## src/rtl/sprite_pkg.sv

```systemverilog
// Shared constants, state encoding and ROM request payload for the sprite line scheduler.
package sprite_pkg;

    localparam logic [1:0] ORIENT_UP    = 2'd0;
    localparam logic [1:0] ORIENT_RIGHT = 2'd1;
    localparam logic [1:0] ORIENT_DOWN  = 2'd2;
    localparam logic [1:0] ORIENT_LEFT  = 2'd3;

    localparam logic [3:0] SPRITE_ID_EMPTY = 4'hF;
    localparam logic [7:0] BLANK_ROW       = 8'hFF;

    localparam int unsigned SPRITE_HEIGHT = 8;
    localparam int unsigned ROW_IDX_W     = 3;

    typedef enum logic [1:0] {
        ST_IDLE   = 2'd0,
        ST_SCAN   = 2'd1,
        ST_DRAIN  = 2'd2,
        ST_COMMIT = 2'd3
    } state_t;

    typedef struct packed {
        logic [3:0]           sprite_id;
        logic [1:0]           orientation;
        logic [ROW_IDX_W-1:0] line_index;
    } rom_req_t;

endpackage

```

## src/rtl/sprite_row_hit.sv

```systemverilog
// Combinational row test for one entity slot: does its 8-row sprite cover scanline i_y.
module sprite_row_hit #(
    parameter int unsigned Y_WIDTH = 10
) (
    input  logic [Y_WIDTH-1:0] i_y,
    input  logic [Y_WIDTH-1:0] i_ent_y,
    input  logic               i_valid,
    output logic               o_hit_c,
    output logic [2:0]         o_line_index_c
);
    import sprite_pkg::*;

    logic [Y_WIDTH-1:0] w_diff;

    // Modulo subtraction lets sprites straddling the Y wrap still hit.
    assign w_diff         = i_y - i_ent_y;
    assign o_hit_c        = i_valid && (w_diff < Y_WIDTH'(SPRITE_HEIGHT));
    assign o_line_index_c = w_diff[2:0];

endmodule

```

## src/rtl/sprite_line_scheduler.sv

```systemverilog
// Per-scanline sprite ROM sequencer with shadow line buffer and atomic commit.
// Optional hit cap per line enabled by defining SPRITE_LINE_LIMIT_EN.
module sprite_line_scheduler #(
    parameter int unsigned NUM_ENTITIES = 4,
    parameter int unsigned Y_WIDTH      = 10
`ifdef SPRITE_LINE_LIMIT_EN
  , parameter int unsigned MAX_PER_LINE = 2
`endif
) (
    input  logic                      clk,
    input  logic                      reset,
    input  logic                      line_start,
    input  logic [Y_WIDTH-1:0]        next_y,
    input  logic [NUM_ENTITIES-1:0]   ent_valid,
    input  logic [NUM_ENTITIES*Y_WIDTH-1:0] ent_y,
    input  logic [NUM_ENTITIES*4-1:0] ent_sprite_id,
    input  logic [NUM_ENTITIES*2-1:0] ent_orientation,
    output logic [3:0]                rom_sprite_id,
    output logic [1:0]                rom_orientation,
    output logic [2:0]                rom_line_index,
    input  logic [7:0]                rom_data,
    output logic [NUM_ENTITIES*8-1:0] line_pixels,
    output logic [NUM_ENTITIES-1:0]   line_hit,
    output logic                      busy,
    output logic                      done,
    output logic                      overrun,
    output logic                      line_dropped
);
    import sprite_pkg::*;

    localparam int unsigned SLOT_W = (NUM_ENTITIES > 1) ? $clog2(NUM_ENTITIES) : 1;
    localparam int unsigned PIX_W  = NUM_ENTITIES * 8;

    state_t                  r_state, w_state_nxt;
    logic [SLOT_W-1:0]       r_slot, w_sel_slot;
    logic                    r_drain_cnt;
    logic [Y_WIDTH-1:0]      r_y, w_cmp_y;
    logic                    w_issue, w_commit;

    logic [Y_WIDTH-1:0]      w_sel_y;
    logic [3:0]              w_sel_id;
    logic [1:0]              w_sel_ori;
    logic                    w_sel_valid;
    logic                    w_hit, w_hit_eff;
    logic [2:0]              w_line_index;

    rom_req_t                r_rom_req;
    logic                    r_vld1, r_vld2, r_hit1, r_hit2;
    logic [SLOT_W-1:0]       r_idx1, r_idx2;
    logic [PIX_W-1:0]        r_shadow, r_line_pixels;
    logic [NUM_ENTITIES-1:0] r_shadow_hit, r_line_hit;
    logic                    r_busy, r_done, r_overrun;

    always_ff @(posedge clk or negedge reset) begin
        if (!reset) r_state <= ST_IDLE;
        else        r_state <= w_state_nxt;
    end

    // Request for slot 0 is issued on the accepting edge; SCAN issues the rest back to back.
    always_comb begin
        w_state_nxt = r_state;
        w_issue     = 1'b0;
        w_commit    = 1'b0;
        w_sel_slot  = '0;
        w_cmp_y     = next_y;
        unique case (r_state)
            ST_IDLE: begin
                if (line_start) begin
                    w_issue     = 1'b1;
                    w_state_nxt = ST_SCAN;
                end
            end
            ST_SCAN: begin
                w_sel_slot = r_slot + SLOT_W'(1);
                w_cmp_y    = r_y;
                w_issue    = 1'b1;
                if (w_sel_slot == SLOT_W'(NUM_ENTITIES - 1)) w_state_nxt = ST_DRAIN;
            end
            ST_DRAIN: begin
                if (r_drain_cnt) w_state_nxt = ST_COMMIT;
            end
            ST_COMMIT: begin
                w_commit    = 1'b1;
                w_state_nxt = ST_IDLE;
            end
            default: w_state_nxt = ST_IDLE;
        endcase
    end

    assign w_sel_y     = ent_y[w_sel_slot*Y_WIDTH +: Y_WIDTH];
    assign w_sel_id    = ent_sprite_id[w_sel_slot*4 +: 4];
    assign w_sel_ori   = ent_orientation[w_sel_slot*2 +: 2];
    assign w_sel_valid = ent_valid[w_sel_slot];

    sprite_row_hit #(
        .Y_WIDTH (Y_WIDTH)
    ) u_row_hit (
        .i_y            (w_cmp_y),
        .i_ent_y        (w_sel_y),
        .i_valid        (w_sel_valid),
        .o_hit_c        (w_hit),
        .o_line_index_c (w_line_index)
    );

`ifdef SPRITE_LINE_LIMIT_EN
    localparam int unsigned CNT_W = $clog2(NUM_ENTITIES + 1);

    logic [CNT_W-1:0] r_hit_cnt, w_cnt_cur;
    logic             r_drop_seen, w_drop_cur, w_under_cap, r_line_dropped;

    // Counts start fresh on the accepting edge, so IDLE reads them as zero.
    always_comb begin
        w_cnt_cur   = (r_state == ST_IDLE) ? '0   : r_hit_cnt;
        w_drop_cur  = (r_state == ST_IDLE) ? 1'b0 : r_drop_seen;
        w_under_cap = 32'(w_cnt_cur) < MAX_PER_LINE;
        w_hit_eff   = w_hit && w_under_cap;
    end

    always_ff @(posedge clk or negedge reset) begin
        if (!reset) begin
            r_hit_cnt      <= '0;
            r_drop_seen    <= 1'b0;
            r_line_dropped <= 1'b0;
        end else begin
            r_line_dropped <= 1'b0;
            if (w_issue) begin
                r_hit_cnt   <= w_cnt_cur + CNT_W'(w_hit_eff);
                r_drop_seen <= w_drop_cur | (w_hit & ~w_under_cap);
            end
            if (w_commit) r_line_dropped <= r_drop_seen;
        end
    end

    assign line_dropped = r_line_dropped;
`else
    assign w_hit_eff    = w_hit;
    assign line_dropped = 1'b0;
`endif

    always_ff @(posedge clk or negedge reset) begin
        if (!reset) r_drain_cnt <= 1'b0;
        else        r_drain_cnt <= (r_state == ST_DRAIN) ? ~r_drain_cnt : 1'b0;
    end

    // Request, two-stage hit/slot pipeline to the ROM return, shadow capture and commit.
    always_ff @(posedge clk or negedge reset) begin
        if (!reset) begin
            r_slot        <= '0;
            r_y           <= '0;
            r_rom_req     <= '{sprite_id: SPRITE_ID_EMPTY, orientation: ORIENT_UP, line_index: '0};
            r_vld1        <= 1'b0;
            r_vld2        <= 1'b0;
            r_hit1        <= 1'b0;
            r_hit2        <= 1'b0;
            r_idx1        <= '0;
            r_idx2        <= '0;
            r_shadow      <= {NUM_ENTITIES{BLANK_ROW}};
            r_shadow_hit  <= '0;
            r_line_pixels <= {NUM_ENTITIES{BLANK_ROW}};
            r_line_hit    <= '0;
            r_busy        <= 1'b0;
            r_done        <= 1'b0;
            r_overrun     <= 1'b0;
        end else begin
            r_done <= 1'b0;
            if (line_start && (r_state != ST_IDLE)) r_overrun <= 1'b1;
            if ((r_state == ST_IDLE) && line_start) begin
                r_y    <= next_y;
                r_busy <= 1'b1;
            end
            if (w_issue) begin
                r_rom_req.sprite_id   <= w_hit_eff ? w_sel_id : SPRITE_ID_EMPTY;
                r_rom_req.orientation <= w_sel_ori;
                r_rom_req.line_index  <= w_line_index;
                r_slot                <= w_sel_slot;
            end
            r_vld1 <= w_issue;
            r_hit1 <= w_hit_eff;
            r_idx1 <= w_sel_slot;
            r_vld2 <= r_vld1;
            r_hit2 <= r_hit1;
            r_idx2 <= r_idx1;
            if (r_vld2) begin
                r_shadow[r_idx2*8 +: 8] <= r_hit2 ? rom_data : BLANK_ROW;
                r_shadow_hit[r_idx2]    <= r_hit2;
            end
            if (w_commit) begin
                r_line_pixels <= r_shadow;
                r_line_hit    <= r_shadow_hit;
                r_done        <= 1'b1;
                r_busy        <= 1'b0;
            end
        end
    end

    assign rom_sprite_id   = r_rom_req.sprite_id;
    assign rom_orientation = r_rom_req.orientation;
    assign rom_line_index  = r_rom_req.line_index;
    assign line_pixels     = r_line_pixels;
    assign line_hit        = r_line_hit;
    assign busy            = r_busy;
    assign done            = r_done;
    assign overrun         = r_overrun;

endmodule

```

## config.mk

```make
export PLATFORM = asap7
export DESIGN_NAME = sprite_line_scheduler
export DESIGN_NICKNAME = d
export VERILOG_FILES = /design/src/rtl/sprite_pkg.sv /design/src/rtl/sprite_row_hit.sv /design/src/rtl/sprite_line_scheduler.sv
export SDC_FILE = /design/constraint.sdc
export NUM_CORES = 1
export LEC_CHECK = 0
export ABC_AREA = 1
export BUFFER_PORTS_ARGS = -buffer_cell BUFx2_ASAP7_75t_R
export CAP_MARGIN = 5
export CORE_MARGIN = 2.5
export CORE_UTILIZATION = 55
export CORNER = TC
export DETAILED_ROUTE_END_ITERATION = 10
export PLACE_DENSITY_LB_ADDON = 0.05
export SYNTH_ARGS = -nofsm -noshare
export SYNTH_HDL_FRONTEND = slang
export SYNTH_SLANG_ARGS = --single-unit
```

## constraint.sdc

```tcl
# times in ps, capacitances in fF
create_clock -name clk -period 610 [get_ports clk]
set_input_delay 0 -clock clk [delete_from_list [all_inputs] [get_ports clk]]
set_output_delay 0 -clock clk [all_outputs]
set_load 5 [all_outputs]
```

==> results of run 1 <==
[through the flow]
step	instances	hold WS (ps)	area [um2]
after floorplan	818	-26.7	98.3
after global placement	1023	25.7	109
after detailed placement	1023	25.5	109
after CTS	1115	0.00978	117
after global routing	1120	0.319	117
final	1120	0.804	117
[worst max-delay path, stage by stage (launching register included)]
cell and delay (ps):
DFFASRHQNx1 100, INVx6 23, NAND2x2 53, NOR2x2 59, NAND2x1 27, AOI21x1 16, OAI21x1 27, FAx1 24
INVx1 20, OAI21x1 17, AOI21x1 27, AOI21x1 15, XOR2x2 38, NOR2x2 12, NAND2x2 14, NOR2x2 20
AOI21x1 16, BUFx2 19
[cell type report]
class                   count  area (um2)
well taps                  94        2.74
clock inverters             3       0.525
multi-input cells         442        44.4
tie cells                 108        4.72
flip-flops and latches    107        40.6
inverters                 126        5.60
repair buffers            227        16.7
fillers                   881        47.6
clock buffers              13        1.57
[report_power, final]
group	internal, uW	switching [uW]
clock network	50.7	69.7
logic	329	492
registers	312	53.2
[sequential cells by signal, summed over array words and instances, names as in the netlist, 2 cells and up]
name and flops:
line_hit 4, line_pixels 32, r_idx1 2, r_idx2 2
r_shadow 32, r_shadow_hit 4, r_slot 2, r_state 2
r_y 10, rom_line_index 3, rom_orientation 2, rom_sprite_id 4
[cell families after synthesis]
kind of cell               Yosys count
and+or+nand+nor                    228
buffers and inverters              161
other                                2
AOI/OAI and AO/OA                  203
DFF                                107
adders and majority gates            1
xor gates and xnor gates            10
[Yosys cell counts (all sizes together)]
master,count
AND2,7
AND3,11
AND4,5
AO21,96
AOI21,39
AOI211,1
BUF,35
DFFASRHQN,107
FA,1
INV,126
NAND2,75
NAND3,19
NOR2,107
NOR3,1
OA21,33
OA211,4
OAI21,30
OR3,3
TIEHI,1
TIELO,1
XNOR2,2
XOR2,8
[path summary, 6_finish.rpt]
check / startpoint / end / cells after the start
min in group asynchronous: reset / line_hit[1] / 3
max reg2reg: r_state[0] / rom_sprite_id[2] / 17
max: r_state[0] / rom_sprite_id[2] / 17
max in group asynchronous: reset / line_pixels[28] / 4
min: rom_data[1] / r_shadow[25] / 5
min reg2reg: r_idx1[0] / r_idx2[0] / 1
[timing repair]
item | in CTS | in global routing
endpoints found under the hold margin | 76 | 5
hold buffers | 76 | 5
setup endpoints to repair | 0 | 0
[per-layer routing]
metal | routed length, um | track usage, % | part of all wire (%) | vias up
M1 | - | - | - | 2736
M2 | 731 | 15.9 | 35 | 3642
M3 | 1000 | 15.6 | 48 | 412
M4 | 294 | 4.61 | 14 | 67
M5 | 64 | 1.87 | 3.1 | 0
M6 | 0 | 0 | 0 | 0
M7 | 0 | 0 | 0 | -
==> impl_metrics.py, run 1 <==
metrics = {
    "run_status": {
        "outcome": "completed",
    },
    "timing": {
        "setup_tns_ps": 0,
        "worstMarginPinSlew_ps": 235,
        "finalCritPeriodShare_pct": 90.5,
        "worst_slack_ps": 57.9,
        "drv_slew": 0,
        "max_freq_ghz": 1.81,
        "slew_headroom_pct": 26.4,
        "hold_viol_final": 0,
        "finalClockSkew_ps": 6.15,
        "period_needed_ps": 552,
        "setup_viol": 0,
        "rsz0062_at_grt": "false",
    },
    "setup_path": {
        "cp-end-kind": "register",
        "startpoint_type": "register",
        "cp_data_required_time_ps": 661,
        "rrSetupSlack_ps": 58,
        "path_max_fanout": 20,
        "worst-setup-path-type": "reg -> reg",
        "cp_data_arrival_time_ps": 603,
    },
    "floorplan": {
        "dieArea_um2": 326,
        "io_pins": 138,
        "die_h_um": 18.0,
        "fp-row-count": 47,
        "coreArea_um2": 164,
        "start_util_pct": 56.9,
        "die_x_um": 18.0,
    },
    "placement": {
        "gp_congestion": 0.545,
        "pre_cts_ws_ps": 76.3,
        "hpwl_um": 1620,
        "numPortBuffers": 136,
    },
    "run": {
        "cap_viol_max_count": 0,
    },
    "cts": {
        "cts_max_level": 3,
        "cts_setup_buffers": 0,
        "clock_path_buffers": 2,
        "numCtsBuffers": 9,
        "cts_tree": "built",
        "cts_root_buf": "BUFx4",
        "insertion_delay_ps": 68,
        "cts_sinks": 107,
        "cts_resized": 0,
        "clk_pin_slew_worst_paths_ps": 30,
    },
    "final_layout": {
        "drive_gt1_share_pct": 30.2,
        "final_common_cell": "BUFx2",
        "final_cell_mix": "217 x BUFx2, 124 x INVx1, 107 x DFFASRHQNx1, 107 x TIEHIx1, 102 x NOR2x1",
        "area_growth_pct": 24.8,
        "antennaDiodeCount": 0,
        "final_nets": 1111,
        "post-route-util_pct": 71.1,
    },
    "drt": {
        "first_iter_violations": 198,
        "vias": 6857,
        "routed_wl_um": 2090,
        "drt-pass1-iter-count": 4,
        "remaining_drc_errors": 0,
        "vias_per_cell": 6.12,
        "wl_per_cell_um": 1.87,
        "ant_nets": 0,
    },
    "logic_synthesis": {
        "yosys_warnings": 1,
        "seq_area_frac_synth_pct": 43.3,
        "synth_adder_area_share_pct": 0.218,
        "synth_compound_area_share_pct": 21.8,
        "synth_comb_area_leader": "simple AND/OR/NAND/NOR gates",
        "yosys_register_bits": 107,
        "yosys.area.top_type": "DFFASRHQNx1",
        "syn-instance-count": 712,
        "syn_avg_cell_area_um2": 0.132,
        "synth.distinct_cells": 30,
        "synth_simple_gate_area_share_pct": 23.7,
        "synth_area_leaders": "DFFASRHQNx1 43%, NOR2x1 9.5%, AO21x1 9.0%",
        "synth_top_area_share_pct": 43.3,
        "syn_area_um2": 93.6,
        "synth-xor-area-share_pct": 1.71,
    },
    "grt": {
        "grt_overflow": 0,
        "grtUsageTotal_pct": 7.77,
        "grt_pass1_wl_um": 3300,
        "grt_pass1_vias": 6527,
        "grt_max_degree": 68,
    },
    "power": {
        "power_density_nw_per_um2": 11200,
        "leakagePower_uw": 0.0785,
        "power_uw": 1310,
        "max-vdd-ir-drop_mv": 3.02,
    },
    "worst_hold_path": {
        "hold_class": "in -> reg",
    },
}
Note: power is estimated with default switching activity, not from simulation.
==> run 2: changes to the inputs <==
--- a/config.mk
+++ b/config.mk
@@ -6,13 +6,13 @@
 export NUM_CORES = 1
 export LEC_CHECK = 0
 export ABC_AREA = 1
-export BUFFER_PORTS_ARGS = -buffer_cell BUFx2_ASAP7_75t_R
 export CAP_MARGIN = 5
 export CORE_MARGIN = 2.5
 export CORE_UTILIZATION = 55
 export CORNER = TC
 export DETAILED_ROUTE_END_ITERATION = 10
-export PLACE_DENSITY_LB_ADDON = 0.05
+export DONT_BUFFER_PORTS = 1
+export PLACE_DENSITY = 0.84
 export SYNTH_ARGS = -nofsm -noshare
 export SYNTH_HDL_FRONTEND = slang
 export SYNTH_SLANG_ARGS = --single-unit
==> run 2 against run 1 <==
Critical path depth stayed put. Clock-buffer cell count is 2 lower. Clock power hardly changed. First-iteration DRC count is 21% lower. Non-clock buffer count is 85 lower. Largest power group unchanged. Highest routed layer unchanged.
==> impl_metrics.py, run 2 (synthesized netlist as in run 1, its figures left out) <==
metrics = {
    "run_status": {
        "outcome": "completed",
    },
    "grt": {
        "grt_overflow": 0,
        "grt_pass1_vias": 6339,
        "grt_max_degree": 90,
        "grtUsageTotal_pct": 7.92,
        "grt_pass1_wl_um": 3300,
    },
    "final_layout": {
        "antennaDiodeCount": 0,
        "final_common_cell": "BUFx2",
        "instances_no_fill": 1035,
        "final_cell_mix": "129 x BUFx2, 124 x INVx1, 107 x DFFASRHQNx1, 107 x TIEHIx1, 102 x NOR2x1",
        "multi_input_comb_area_um2": 44.4,
        "ff_latch_area_um2": 40.6,
        "post-route-util_pct": 67.4,
        "design_area_um2": 111,
        "area_growth_pct": 18.4,
        "drive_gt1_share_pct": 23.9,
        "fillers": 820,
        "final_nets": 1026,
    },
    "run": {
        "cap_viol_max_count": 0,
    },
    "drt": {
        "vias": 6724,
        "maxUsedRoutingLayer": "M5",
        "wl_m3_um": 948,
        "remaining_drc_errors": 0,
        "ant_nets": 0,
        "routed_wl_um": 2080,
        "vias_per_cell": 6.50,
        "wl_per_cell_um": 2.01,
        "drt-pass1-iter-count": 4,
        "wl_m4_um": 367,
        "m2_length_um": 691,
        "first_iter_violations": 157,
    },
    "floorplan": {
        "die_x_um": 18.0,
        "start_util_pct": 56.9,
        "dieArea_um2": 326,
        "die_h_um": 18.0,
        "coreArea_um2": 164,
        "fp-row-count": 47,
        "io_pins": 138,
    },
    "cts": {
        "clock_path_buffers": 2,
        "cts_tree": "built",
        "cts_sinks": 107,
        "numCtsBuffers": 9,
        "cts_hold_buf": 131,
        "cts_setup_buffers": 0,
        "clk_pin_slew_worst_paths_ps": 31,
        "cts_root_buf": "BUFx4",
        "insertion_delay_ps": 69,
        "cts_max_level": 3,
    },
    "setup_path": {
        "slowest_stage": "DFFASRHQNx1",
        "worst-setup-path-type": "reg -> reg",
        "cpPeakStageDelay_ps": 101,
        "cp_data_arrival_time_ps": 615,
        "rrSetupSlack_ps": 47,
        "critical_path.cell_chain": "INVx6, NAND2x2, AOI21x1, AOI21x1, BUFx2, OAI21x1, FAx1, INVx1, OAI21x1, AOI21x1, AOI21x1, XOR2x2, NOR2x2, NAND2x2, NOR2x2, AOI21x1, BUFx2",
        "path_max_fanout": 20,
        "worst-path-buf-inv": 4,
        "cp-end-kind": "register",
        "path_delay_family": "compound AO/OA/AOI/OAI gates",
        "startpoint_type": "register",
        "crit_top_cell": "AOI21x1",
        "cp_data_required_time_ps": 662,
    },
    "placement": {
        "gp_congestion": 0.548,
        "numPortBuffers": 0,
        "place_area_um2": 99.1,
        "hpwl_um": 1520,
        "pre_cts_ws_ps": 83.7,
        "dp.cells": 888,
    },
    "timing": {
        "drv_slew": 0,
        "hold_viol_final": 0,
        "finalCritPeriodShare_pct": 92.4,
        "setup_viol": 0,
        "max_freq_ghz": 1.78,
        "rsz0062_at_grt": "false",
        "setup_tns_ps": 0,
        "worst_slack_ps": 46.7,
        "slew_headroom_pct": 3.67,
        "period_needed_ps": 563,
        "worstMarginPinSlew_ps": 308,
        "finalClockSkew_ps": 5.92,
    },
    "power": {
        "leakagePower_uw": 0.0738,
        "power_density_nw_per_um2": 11600,
        "max-vdd-ir-drop_mv": 3.38,
    },
    "worst_hold_path": {
        "hold_class": "in -> reg",
    },
}
-- run 2: power breakdown --
group / switching (uW) / internal (uW)
Sequential: 54.0 / 312
Clock: 72.8 / 44.3
Combinational: 487 / 313
-- run 2: worst paths after layout --
| path | startpoint | endpoint | depth (start not counted) |
|---|---|---|---|
| max reg2reg | r_state[0] | rom_sprite_id[1] | 17 |
| max | r_state[0] | rom_sprite_id[1] | 17 |
| min | next_y[7] | r_hit1 | 7 |
| max in group asynchronous | reset | line_pixels[26] | 5 |
| min in group asynchronous | reset | line_hit[0] | 5 |
| min reg2reg | r_idx1[0] | r_idx2[0] | 1 |
-- run 2: metal layers --
metal / vias to the layer above / global-route usage [%]
M1: 2566 / -
M2: 3615 / 16.5
M3: 478 / 15.0
M4: 65 / 5.22
M5: 0 / 2.32
M6: 0 / 0
M7: - / 0
-- run 2: layout make-up --
type / count / area share [%]
repair buffers: 142 / 9.72
well taps: 94 / 2.47
flip-flops and latches: 107 / 36.6
tie cells: 108 / 4.26
clock buffers: 11 / 1.17
inverters: 126 / 5.05
clock inverters: 5 / 0.658
multi-input cells: 442 / 40.1
-- run 2: per-stage QoR --
stage | hold WS [ps] | total power [uW]
after floorplan | -26.7 | 1060
after global placement | -14.1 | 1100
after detailed placement | -14.7 | 1110
after CTS | 1.14 | 1280
after global routing | 0.129 | 1330
final | 4.42 | 1280
-- run 2: tightest hold or removal path, cell delays in order --
cell and delay (ps):
NAND2x1 7, OAI21x1 8, XOR2x2 28, OAI21x1 8
AOI21x1 10, NAND2x2 9, NOR2x2 15
